`src/rtl/led_arb_pkg.sv`:
```
// Shared types and constants for the LED bank arbiter and its round-robin picker.
package led_arb_pkg;

    typedef enum logic {
        IDLE  = 1'b0,
        GRANT = 1'b1
    } state_t;

    localparam int CLOCK_HZ = 100_000_000;
    // 100 ms slice keeps each pattern on the LEDs long enough to be read by eye
    localparam int SLICE_DEFAULT = CLOCK_HZ / 10;

endpackage

```
`src/rtl/rr_picker.sv`:
```
// Combinational round-robin picker: first requester at or after ptr (wrapping),
// skipping any index set in the exclude mask.
module rr_picker #(
    parameter int N  = 4,
    parameter int PW = $clog2(N)
) (
    input  logic [N-1:0]  req,
    input  logic [PW-1:0] ptr,
    input  logic [N-1:0]  excl,
    output logic          valid,
    output logic [PW-1:0] idx
);

    logic [N-1:0] w_cand;

    assign w_cand = req & ~excl;

    // Scan from the farthest offset down so the closest candidate to ptr wins
    always_comb begin
        int j;
        j     = 0;
        valid = 1'b0;
        idx   = '0;
        for (int k = N - 1; k >= 0; k--) begin
            j = int'(ptr) + k;
            if (j >= N) begin
                j = j - N;
            end
            if (w_cand[j[PW-1:0]]) begin
                valid = 1'b1;
                idx   = j[PW-1:0];
            end
        end
    end

endmodule

```
`src/rtl/led_arbiter.sv`:
```
// Time-sliced round-robin owner of the LED bank; each grant lasts at least SLICE
// clocks unless the owner drops its request, and every output is registered.
module led_arbiter
    import led_arb_pkg::*;
#(
    parameter int N     = 4,
    parameter int W     = 8,
    parameter int SLICE = SLICE_DEFAULT
) (
    input  logic           clk,
    input  logic           reset,
    input  logic [N-1:0]   req,
    input  logic [N*W-1:0] data,
    output logic [N-1:0]   grant,
    output logic [W-1:0]   led,
    output logic           busy,
    output logic           slice_end
);

    localparam int PW = $clog2(N);
    localparam int CW = $clog2(SLICE + 1);
    localparam logic [CW-1:0] CNT_LAST = CW'(SLICE - 1);
    localparam logic [PW-1:0] IDX_LAST = PW'(N - 1);
    localparam logic [N-1:0]  ONE_HOT0 = N'(1);

    state_t          r_state;
    logic [PW-1:0]   r_ptr;
    logic [PW-1:0]   r_owner;
    logic [CW-1:0]   r_cnt;
    logic [N-1:0]    r_grant;
    logic [W-1:0]    r_led;
    logic            r_slice_end;

    state_t          w_state_n;
    logic [PW-1:0]   w_ptr_n;
    logic [PW-1:0]   w_owner_n;
    logic [CW-1:0]   w_cnt_n;
    logic [N-1:0]    w_grant_n;
    logic            w_slice_end_n;
    logic            w_take;
    logic            w_valid;
    logic [PW-1:0]   w_pick;
    logic            w_owner_req;
    logic            w_expire;

    // r_grant is zero while idle, so it doubles as the "exclude current owner" mask
    rr_picker #(
        .N  (N),
        .PW (PW)
    ) u_picker (
        .req   (req),
        .ptr   (r_ptr),
        .excl  (r_grant),
        .valid (w_valid),
        .idx   (w_pick)
    );

    assign w_owner_req = req[r_owner];
    assign w_expire    = (r_cnt == CNT_LAST);

    always_comb begin
        w_state_n     = r_state;
        w_ptr_n       = r_ptr;
        w_owner_n     = r_owner;
        w_cnt_n       = r_cnt;
        w_grant_n     = r_grant;
        w_slice_end_n = 1'b0;
        w_take        = 1'b0;
        case (r_state)
            IDLE: begin
                w_take = w_valid;
            end
            GRANT: begin
                // Owner drop is checked before slice renewal so a dropped owner is never renewed
                if (!w_owner_req || w_expire) begin
                    if (w_valid) begin
                        w_take = 1'b1;
                    end else if (!w_owner_req) begin
                        w_state_n = IDLE;
                        w_grant_n = '0;
                        w_cnt_n   = '0;
                    end else begin
                        w_cnt_n       = '0;
                        w_slice_end_n = 1'b1;
                    end
                end else begin
                    w_cnt_n = r_cnt + 1'b1;
                end
            end
            default: begin
                w_state_n = IDLE;
                w_grant_n = '0;
            end
        endcase
        if (w_take) begin
            w_state_n = GRANT;
            w_owner_n = w_pick;
            w_grant_n = ONE_HOT0 << w_pick;
            w_cnt_n   = '0;
            w_ptr_n   = (w_pick == IDX_LAST) ? '0 : w_pick + 1'b1;
        end
    end

    always_ff @(posedge clk) begin
        if (reset) begin
            r_state     <= IDLE;
            r_ptr       <= '0;
            r_owner     <= '0;
            r_cnt       <= '0;
            r_grant     <= '0;
            r_led       <= '0;
            r_slice_end <= 1'b0;
        end else begin
            r_state     <= w_state_n;
            r_ptr       <= w_ptr_n;
            r_owner     <= w_owner_n;
            r_cnt       <= w_cnt_n;
            r_grant     <= w_grant_n;
            r_slice_end <= w_slice_end_n;
            r_led       <= (w_state_n == GRANT) ? data[int'(w_owner_n)*W +: W] : '0;
        end
    end

    assign grant     = r_grant;
    assign led       = r_led;
    assign busy      = (r_state == GRANT);
    assign slice_end = r_slice_end;

endmodule

```
`config.mk`:
```
export PLATFORM = ihp-sg13g2
export DESIGN_NAME = led_arbiter
export DESIGN_NICKNAME = d
export VERILOG_FILES = /design/src/rtl/led_arb_pkg.sv /design/src/rtl/rr_picker.sv /design/src/rtl/led_arbiter.sv
export SDC_FILE = /design/constraint.sdc
export NUM_CORES = 1
export LEC_CHECK = 0
export ABC_AREA = 1
export BUFFER_PORTS_ARGS = -buffer_cell sg13g2_buf_2
export CELL_PAD_IN_SITES_DETAIL_PLACEMENT = 1
export CELL_PAD_IN_SITES_GLOBAL_PLACEMENT = 2
export CORE_ASPECT_RATIO = 0.8
export CORE_MARGIN = 20
export CORE_UTILIZATION = 31
export CTS_CLUSTER_SIZE = 4
export DETAILED_ROUTE_END_ITERATION = 8
export PLACE_DENSITY = 0.79
export SYNTH_ARGS = -nofsm -noshare
export SYNTH_HDL_FRONTEND = slang
export SYNTH_SLANG_ARGS = --single-unit
export TNS_END_PERCENT = 1
```
`constraint.sdc`:
```
create_clock -name clk -period 1.84 [get_ports clk]
set_clock_uncertainty 0.2 [all_clocks]
set_input_delay 0.276 -clock clk [delete_from_list [all_inputs] [get_ports clk]]
set_output_delay 0.276 -clock clk [all_outputs]
set_load 0.03 [all_outputs]
```
==> results of run 1 <==
-- sequential cells by signal (all words and copies together), names as in the netlist --
| signal | cells |
|---|---|
| led | 8 |
| r_cnt | 24 |
| r_ptr | 2 |
| grant | 4 |
| slice_end | 1 |
| r_owner | 2 |
| busy | 1 |
-- path summary, 6_finish.rpt --
path | to | cells after the start | from | slack [ns]
setup / recovery | r_cnt[4] | 14 | r_owner[0] | 0.10
hold reg to reg | r_cnt[13] | 2 | r_cnt[13] | 0.11
hold / removal | r_owner[1] | 2 | reset | 0.03
setup reg to reg | r_cnt[4] | 14 | r_owner[0] | 0.10
-- routing by layer --
metal / track usage / part of all wire / up-vias
Metal1: - / - / 1385
Metal2: 0.130 / 0.50 / 1108
Metal3: 0.102 / 0.49 / 26
Metal4: 0 / 0.0057 / 4
Metal5: 0 / 0.0015 / -
-- through the flow --
stage               utilization  std cells  setup TNS, ns  area, sq um  hold WS, ns
floorplan                     -        378              0         4800       0.0702
global placement          0.404        460       -0.00691         5540       0.0901
detailed placement        0.404        460         -0.305         5540        0.105
CTS                       0.419        479              0         5740       0.0191
global route              0.434        492         -0.197         5950       0.0114
finish                    0.434        492              0         5950       0.0251
-- layout make-up --
class	instances	area, sq um
clock buffer	9	131
multi-input combinational	247	2180
timing repair buffer	106	991
inverter	40	241
clock inverter	6	32.7
tie	42	305
sequential	42	2070
fill	1058	7760
-- kinds of logic after synthesis --
family                    after synthesis  synth area share
AOI/OAI and AO/OA                      39            0.0814
DFF                                    42             0.457
xor gates and xnor gates                1           0.00323
buffers and inverters                  47            0.0653
other                                   1           0.00161
and+or+nand+nor                       207             0.391
-- power by group --
group	internal, mW	switching (mW)
Clock	0.189	0.218
Combinational	0.704	0.946
Sequential	1.44	0.0656
-- Yosys cell counts, drive strengths merged --
| cell type | count | area (sq um) |
|---|---|---|
| a21oi | 28 | 259 |
| a221oi | 1 | 14.5 |
| a22oi | 1 | 10.8 |
| and2 | 4 | 36.3 |
| and3 | 1 | 12.7 |
| buf | 7 | 59.9 |
| dfrbpq | 42 | 2060 |
| inv | 40 | 234 |
| nand2 | 84 | 639 |
| nand2b | 8 | 88.9 |
| nand3 | 38 | 345 |
| nand4 | 2 | 21.8 |
| nor2 | 39 | 287 |
| nor2b | 7 | 74.4 |
| nor3 | 21 | 212 |
| nor4 | 3 | 43.5 |
| o21ai | 9 | 81.6 |
| tiehi | 1 | 7.26 |
| xor2 | 1 | 14.5 |
-- what timing repair did --
item | 4_1_cts | 5_1_grt
pin swaps | 0 | 8
endpoints found under the setup margin | 8 | 15
hold buffers | 0 | 0
setup buffers | 4 | 13
gates resized for setup | 3 | 27
==> metrics.md, run 1 <==
| Metric | Value |
|---|---|
| Commonest non-fill, non-tap cell in the layout | `nand2_1` |
| Max-cap violations | `0` |
| Most frequent cells in the layout | `67 x nand2_1, 56 x buf_2, 42 x tiehi, 41 x buf_1, 39 x inv_1` |
| CP peak stage delay | `0.23 ns` |
| Fin. Hold Viols | `0` |
| Largest net degree at the start of global routing | `9` |
| Std cell rows | `27` |
| Critical path arrival | `1.63 ns` |
| Max-fanout violation count | `0` |
| PwrDens | `598 nW/um^2` |
| Global-route wire length before repair | `17,000 um` |
| Initial antenna violation count | `0` |
| DPL Wire Length | `8630 um` |
| Number of global-route vias before repair | `2,822` |
| I/O pin count | `52` |
| Clock Sink Count | `42` |
| Longest Clk Path Bufs | `2` |
| Ordered list of cells on the worst path | `nand2_1 > nand3_1 > nand2_2 > nor2_1 > nand2_2 > inv_1 > nor2_2 > buf_1 > nor2_1 > inv_1 > nor2_1 > inv_2 > buf_1 > nor3_1` |
| # H-tree levels | `3` |
| Tmin final | `1.74 ns` |
| Gr usage total | `0.0572` |
| Routability cong. | `0.543` |
| Cell family with most CP delay | `simple AND/OR/NAND/NOR gates` |
| Worst VDD drop | `6.99 mV` |
| Metal3 WL | `5190 um` |
| Worst-skew pair later-pin latency | `0.23 ns` |
| Area Growth Syn to Fin | `32.3%` |
| WL Metal2 | `5290 um` |
| Final setup margin | `0.104 ns` |
| Total CTS buffers | `9` |
| Critical path endpoint category | `flip-flop` |
| Synthesis-stage register bit count | `42` |
| Endpoints failing setup | `0` |
| Hold Path Class | `primary input to flip-flop` |
| Total gr overflow | `0` |
| Slew of the pin with the lowest slew margin | `0.220 ns` |
| Core area | `13,700 sq um` |
| Via count | `2,523` |
| Via density | `5.13` |
| Post-synth cell types | `29` |
| Chip width | `175 um` |
| DR pass1 iterations | `4` |
| DIE HEIGHT | `148 um` |
| P_leak | `458 nW` |
| I/O Buffers | `51` |
| Routed wire length | `10,600 um` |
| Cell Area, Synth | `4500 sq um` |
| Place WS | `-0.0628 ns` |
| Cell mode on critical path | `nor2_1` |
| Crit path max fanout | `5` |
| Ratio of cells with drive above 1 in the final layout | `0.244` |
| Pwr Total | `3.56 mW` |
| Worst Path Required | `1.73 ns` |
| Synth warn | `1` |
| TAP cells | `0` |
| CTS tree | `done` |
| Routed len/inst | `21.5 um` |
| Syn Area/Cell | `13.4 sq um` |
| CP startpoint kind | `flip-flop` |
| FMAX | `576 MHz` |
| Critical setup path kind | `flip-flop to flip-flop` |
| Post-route DRC | `0` |
| CP Buf/Inv Count | `5` |
| Initial DRC count | `68` |
| Sequential fraction of the synthesis area | `0.457` |
| Outcome | `finished, final reports clean` |
| Nets | `526` |
| Crit share post-route | `0.944` |
| Routed Antenna Nets | `0` |
| Metal4 routed WL | `60 um` |
| Clock root cell | `buf_4` |
| Pins Over Slew Limit | `0` |
| DIE AREA | `25,800 sq um` |
| Antenna fix cells | `0` |
| Critical path's slowest cell | `dfrbpq_2` |
| Initial Utilization | `0.328` |
| Max-slew headroom | `0.912` |
| Clock transition at path regs | `0.05 ns` |
| Post-synthesis instance total | `337` |
Power figures use the tool's default switching activity.
==> inputs of run 2 (changes only) <==
Settings changed: CORE_UTILIZATION 31 to 32, CTS_BUF_LIST set to sg13g2_buf_2, PLACE_DENSITY 0.79 to 0.82.
==> run 2 against run 1 <==
Sequential share of layout area is essentially flat; total power shrank 0.85%; maximum frequency shrank 2.1%; first-iteration DRC count grew 44%; non-clock buffer count shrank 3; wire length grew 0.25%; register-to-register slack lost 0.04 ns; clock-buffer cell count is the same; die area shrank 2.4%; critical endpoint is now r_cnt[23].
==> metrics.md, run 2 (synthesized netlist as in run 1, its figures left out) <==
| Metric | Value |
|---|---|
| Ordered list of cells on the worst path | `inv_4 > nand2_1 > nand3_1 > nand2_2 > nor2_1 > nand2_2 > nand2_2 > nand3_1 > nor3_2 > nand3_1 > nor3_2 > nand2_2 > nand2b_2 > nor2b_2` |
| CP startpoint kind | `flip-flop` |
| Endpoints failing setup | `0` |
| CTS tree | `done` |
| Max-slew headroom | `0.908` |
| Area Growth Syn to Fin | `32.4%` |
| Core area | `13,500 sq um` |
| Worst Path Required | `1.79 ns` |
| Number of global-route vias before repair | `2,803` |
| Fin. Hold Viols | `0` |
| DIE HEIGHT | `146 um` |
| Routed len/inst | `21.6 um` |
| Initial Utilization | `0.334` |
| Crit path max fanout | `4` |
| Critical setup path kind | `flip-flop to flip-flop` |
| TAP cells | `0` |
| I/O Buffers | `51` |
| DR pass1 iterations | `4` |
| Critical path's slowest cell | `dfrbpq_2` |
| Initial DRC count | `98` |
| I/O pin count | `52` |
| Worst-skew pair later-pin latency | `0.27 ns` |
| CP peak stage delay | `0.23 ns` |
| Cell mode on critical path | `nand2_2` |
| # H-tree levels | `3` |
| Routed wire length | `10,600 um` |
| Routed Antenna Nets | `0` |
| DPL Wire Length | `8420 um` |
| FMAX | `564 MHz` |
| Crit share post-route | `0.963` |
| Setup TNS | `0 ns` |
| Post-Layout Cell Count | `489` |
| Tmin final | `1.77 ns` |
| Initial antenna violation count | `0` |
| Via count | `2,499` |
| Antenna fix cells | `0` |
| Pins Over Slew Limit | `0` |
| FILL cells | `1,044` |
| Max reg flops | `24` |
| Most frequent cells in the layout | `68 x buf_2, 62 x nand2_1, 42 x tiehi, 39 x inv_1, 38 x nand3_1` |
| Total gr overflow | `0` |
| Commonest non-fill, non-tap cell in the layout | `buf_2` |
| Chip width | `173 um` |
| Total CTS buffers | `9` |
| Gr usage total | `0.0598` |
| Routability cong. | `0.556` |
| Worst VDD drop | `9.04 mV` |
| Clock transition at path regs | `0.08 ns` |
| Largest net degree at the start of global routing | `9` |
| Post-Place Cells | `462` |
| Nets | `523` |
| Max-fanout violation count | `0` |
| Top reg by flops | `r_cnt` |
| Max-cap violations | `0` |
| RSZ-0062 raised after global routing | `yes` |
| Hold Path Class | `primary input to flip-flop` |
| PwrDens | `592 nW/um^2` |
| Cell family with most CP delay | `simple AND/OR/NAND/NOR gates` |
| Clock Sink Count | `42` |
| Outcome | `finished, final reports clean` |
| Critical path endpoint category | `flip-flop` |
| P_leak | `440 nW` |
| Slew of the pin with the lowest slew margin | `0.230 ns` |
| Ratio of cells with drive above 1 in the final layout | `0.278` |
| Std cell rows | `27` |
| Longest Clk Path Bufs | `2` |
| CP Buf/Inv Count | `1` |
| DIE AREA | `25,200 sq um` |
| Clock root cell | `buf_2` |
| Via density | `5.11` |
| Global-route wire length before repair | `17,100 um` |
| Post-route DRC | `0` |
| Critical path arrival | `1.72 ns` |
==> run 2: cell count changes in the layout (fill, tap and decap cells not counted), sizes merged <==
cell / change
buf: -4
dlygate4sd3: +1
==> run 2: tightest hold or removal path: cells and delay by family <==
| kind | cells | cell delay, ns |
|---|---|---|
| AO/OA/AOI/OAI | 1 | 0.05 |
| buffers and inverters | 1 | 0.06 |
| AND/OR/NAND/NOR | 3 | 0.13 |
==> run 2: final cells by class <==
| type | instances | area, sq um | area share |
|---|---|---|---|
| Clock buffer | 9 | 81.6 | 0.0137 |
| Clock inverter | 6 | 32.7 | 0.00548 |
| Inverter | 40 | 241 | 0.0405 |
| Multi-Input combinational cell | 247 | 2240 | 0.376 |
| Sequential cell | 42 | 2070 | 0.348 |
| Tie cell | 42 | 305 | 0.0512 |
| Timing Repair Buffer | 103 | 985 | 0.165 |
==> run 2: per-layer routing <==
metal	part of all wire	track usage	wire length, um	vias up
Metal1	-	-	-	1375
Metal5	0.00057	0	6	-
Metal3	0.49	0.107	5140	14
Metal4	0.0038	0	40	2
Metal2	0.51	0.134	5400	1108
==> run 2: final timing paths <==
| kind | startpoint | to | slack, ns | cells after the start |
|---|---|---|---|---|
| min | data[15] | led[7] | 0.07 | 5 |
| max | r_owner[0] | r_cnt[23] | 0.07 | 14 |
| min reg2reg | r_cnt[1] | r_cnt[1] | 0.11 | 2 |
| max reg2reg | r_owner[0] | r_cnt[23] | 0.07 | 14 |
==> run 2: power by group <==
group,internal (mW),switching (mW)
combinational,0.741,0.968
clock,0.107,0.229
sequential,1.42,0.0609
total,2.27,1.26
==> run 2: timing repair <==
| action | in CTS | in global routing |
|---|---|---|
| setup endpoints to repair | 8 | 32 |
| hold buffers | 1 | 0 |
| endpoints found under the hold margin | 3 | 0 |
| setup buffers | 2 | 9 |
| pin swaps | 1 | 10 |
| resized for setup | 1 | 44 |
==> run 2: per-stage QoR <==
| step | worst slack [ns] | hold slack (ns) | util | area [sq um] | power, mW |
|---|---|---|---|---|---|
| 6_report | 0.0672 | 0.0670 | 0.442 | 5960 | 3.53 |
| 5_1_grt | -0.0766 | 0.0357 | 0.442 | 5960 | 3.79 |
| 4_1_cts | 0.00556 | 0.0479 | 0.426 | 5740 | 3.40 |
| 3_5_place_dp | -0.0618 | 0.0891 | 0.415 | 5590 | 3.06 |
| 3_3_place_gp | -0.0266 | 0.0885 | 0.415 | 5590 | 3.04 |
| 2_1_floorplan | 0.0125 | 0.0702 | - | 4800 | 2.40 |
==> inputs of run 3 (changes only) <==
Settings changed: ABC_AREA 1 to unset, CORE_UTILIZATION 32 to 34, PLACE_DENSITY 0.82 to 0.81.
==> run 3 against run 2 <==
Clock power shrank 4%; wire length rose by 2.2%; flip-flop and latch count stayed put; final cell count decreased by 9.6%; critical path type unchanged; highest routed layer is now Metal4.
==> metrics.md, run 3 <==
| Metric | Value |
|---|---|
| Outcome | `finished, final reports clean` |
| Area Growth Syn to Fin | `21.3%` |
| Sw Pwr | `0.688 mW` |
| Share of the synthesized area in the top cell type | `0.416` |
| Top cells by count, synth | `42 x dfrbpq_1, 40 x nor2_1, 32 x mux2_1` |
| Max-slew headroom | `0.908` |
| CP Buf/Inv Count | `2` |
| # H-tree levels | `3` |
| Initial DRC count | `109` |
| Via density | `5.57` |
| Longest Clk Path Bufs | `2` |
| Post-route DRC | `0` |
| Max-fanout violation count | `0` |
| Cell Int Power | `1.84 mW` |
| Worst-skew pair later-pin latency | `0.26 ns` |
| Top reg by flops | `r_cnt` |
| Clock root cell | `buf_2` |
| Pins Over Slew Limit | `0` |
| Routed len/inst | `24.5 um` |
| Std cell rows | `27` |
| Most frequent cells in the layout | `65 x buf_2, 42 x dfrbpq_1, 42 x tiehi, 40 x nor2_1, 32 x mux2_1` |
| Post-synth cell types | `34` |
| Post-synthesis instance total | `316` |
| Sequential fraction of the synthesis area | `0.416` |
| RSZ-0062 raised after global routing | `yes` |
| Critical setup path kind | `flip-flop to flip-flop` |
| Chip width | `175 um` |
| Placed inst area | `5860 sq um` |
| CTS tree | `done` |
| Core area | `13,700 sq um` |
| Synth warn | `1` |
| CP peak stage delay | `0.27 ns` |
| P_leak | `460 nW` |
| Final core utilization | `0.438` |
| Largest net degree at the start of global routing | `9` |
| TAP cells | `0` |
| Routability cong. | `0.520` |
| Initial Utilization | `0.361` |
| Synthesis-stage register bit count | `42` |
| Switching Share | `0.272` |
| Ordered list of cells on the worst path | `mux4_1 > nand2_1 > buf_1 > o21ai_1 > buf_1 > nand4_1 > xor2_1 > nor2_1` |
| Max reg flops | `24` |
| Antenna fix cells | `0` |
| Routed Antenna Nets | `0` |
| CP startpoint kind | `flip-flop` |
| Gr usage total | `0.0575` |
| Pwr Total | `2.53 mW` |
| I/O Buffers | `51` |
| Syn Area/Cell | `15.7 sq um` |
| FMAX | `581 MHz` |
| Crit share post-route | `0.936` |
| Gate power share | `0.318` |
| Critical path arrival | `1.66 ns` |
| Seq pwr share | `0.555` |
| I/O pin count | `52` |
| Initial antenna violation count | `0` |
| FILL cells | `1,015` |
| Slew of the pin with the lowest slew margin | `0.231 ns` |
| Cell taking the most area after synthesis | `dfrbpq_1` |
| Post-CTS setup buffers | `0` |
| Critical path's slowest cell | `mux4_1` |
| Cell mode on critical path | `buf_1` |
| Total gr overflow | `0` |
| DR pass1 iterations | `4` |
| Worst VDD drop | `3.04 mV` |
| Critical path endpoint category | `flip-flop` |
| Number of global-route vias before repair | `2,672` |
| DIE HEIGHT | `148 um` |
| Multi-input combinational cell area | `2690 sq um` |
| Top area cells in the synthesized netlist | `dfrbpq_1 42%, mux2_1 12%, nor2_1 5.9%` |
| Endpoints failing setup | `0` |
| Count leader, synth | `dfrbpq_1` |
| Tmin final | `1.72 ns` |
| Clock power share | `0.127` |
| Worst Hold Slack | `0.116 ns` |
| Register Area | `2060 sq um` |
| Crit path max fanout | `6` |
| DPL Wire Length | `8850 um` |
| Post-synth top flop | `dfrbpq_1` |
| PwrDens | `421 nW/um^2` |
| Clock Sink Count | `42` |
| Ratio of cells with drive above 1 in the final layout | `0.165` |
| Clock transition at path regs | `0.07 ns` |
| Routed wire length | `10,800 um` |
| Total CTS buffers | `9` |
| Cell Area, Synth | `4950 sq um` |
| Global-route wire length before repair | `17,200 um` |
| Via count | `2,461` |
| Fin. Hold Viols | `0` |
| Commonest non-fill, non-tap cell in the layout | `buf_2` |
| Final instance area | `6010 sq um` |
| Nets | `476` |
| Hold Path Class | `primary input to flip-flop` |
| Max-cap violations | `0` |
| Worst Path Required | `1.78 ns` |
| DIE AREA | `25,900 sq um` |
| Cell family with most CP delay | `simple AND/OR/NAND/NOR gates` |
| Setup TNS | `0 ns` |
run 3: cells by family after synthesis:
| group | share of synthesized area |
|---|---|
| buffers and inverters | 0.0399 |
| and+or+nand+nor | 0.253 |
| other | 0.00147 |
| muxes | 0.125 |
| DFF | 0.416 |
| AOI/OAI and AO/OA | 0.104 |
| xor gates and xnor gates | 0.0616 |
run 3: timing repair:
| action | in CTS | in global routing |
|---|---|---|
| resized for setup | 0 | 4 |
| endpoints found under the setup margin | 0 | 15 |
| hold endpoints to repair | 3 | 0 |
| hold buffers | 1 | 0 |
run 3: worst reg2reg max path: cells and delay by family, from the launching register on:
family                 cells  stage delay (ns)
flip-flops                 1             0.23
buffers and inverters      2             0.30
multiplexers               1             0.27
AND/OR/NAND/NOR            3             0.32
AO/OA/AOI/OAI              1             0.14
XOR/XNOR                   1             0.14
run 3: final timing paths:
path | endpoint | cells past startpoint | slack (ns) | from
max | r_cnt[12] | 8 | 0.12 | r_owner[0]
min | led[1] | 5 | 0.12 | data[17]
max reg2reg | r_cnt[12] | 8 | 0.12 | r_owner[0]
min reg2reg | r_cnt[23] | 2 | 0.13 | r_cnt[23]
run 3: per-stage QoR:
step	std cells	worst slack, ns
2_1_floorplan	357	0.139
3_3_place_gp	426	0.0965
3_5_place_dp	426	0.0661
4_1_cts	442	0.0914
5_1_grt	442	-0.00870
6_report	442	0.118
run 3: final cells by class:
class / instances / share of cell area
Timing Repair Buffer: 87 / 0.133
Sequential cell: 42 / 0.343
Multi-Input combinational cell: 248 / 0.448
Clock buffer: 9 / 0.0136
Clock inverter: 6 / 0.00544
Tie cell: 42 / 0.0508
Inverter: 8 / 0.00725
run 3: per-layer routing:
layer   vias to the layer above  global-route usage  routed length, um
Metal4                        0            0.000177                 68
Metal2                     1104               0.142               5880
Metal1                     1338                   -                  -
Metal5                        -                   0                  0
Metal3                       19              0.0937               4870
run 3: power by group through the flow:
stage                     sequential [mW]  combinational [mW]  clock, mW
after floorplan                      1.49               0.474          0
after global placement               1.43               0.795          0
after detailed placement             1.43               0.805          0
after CTS                            1.41               0.808      0.336
after global routing                 1.41               0.889      0.364
final                                1.41               0.805      0.321
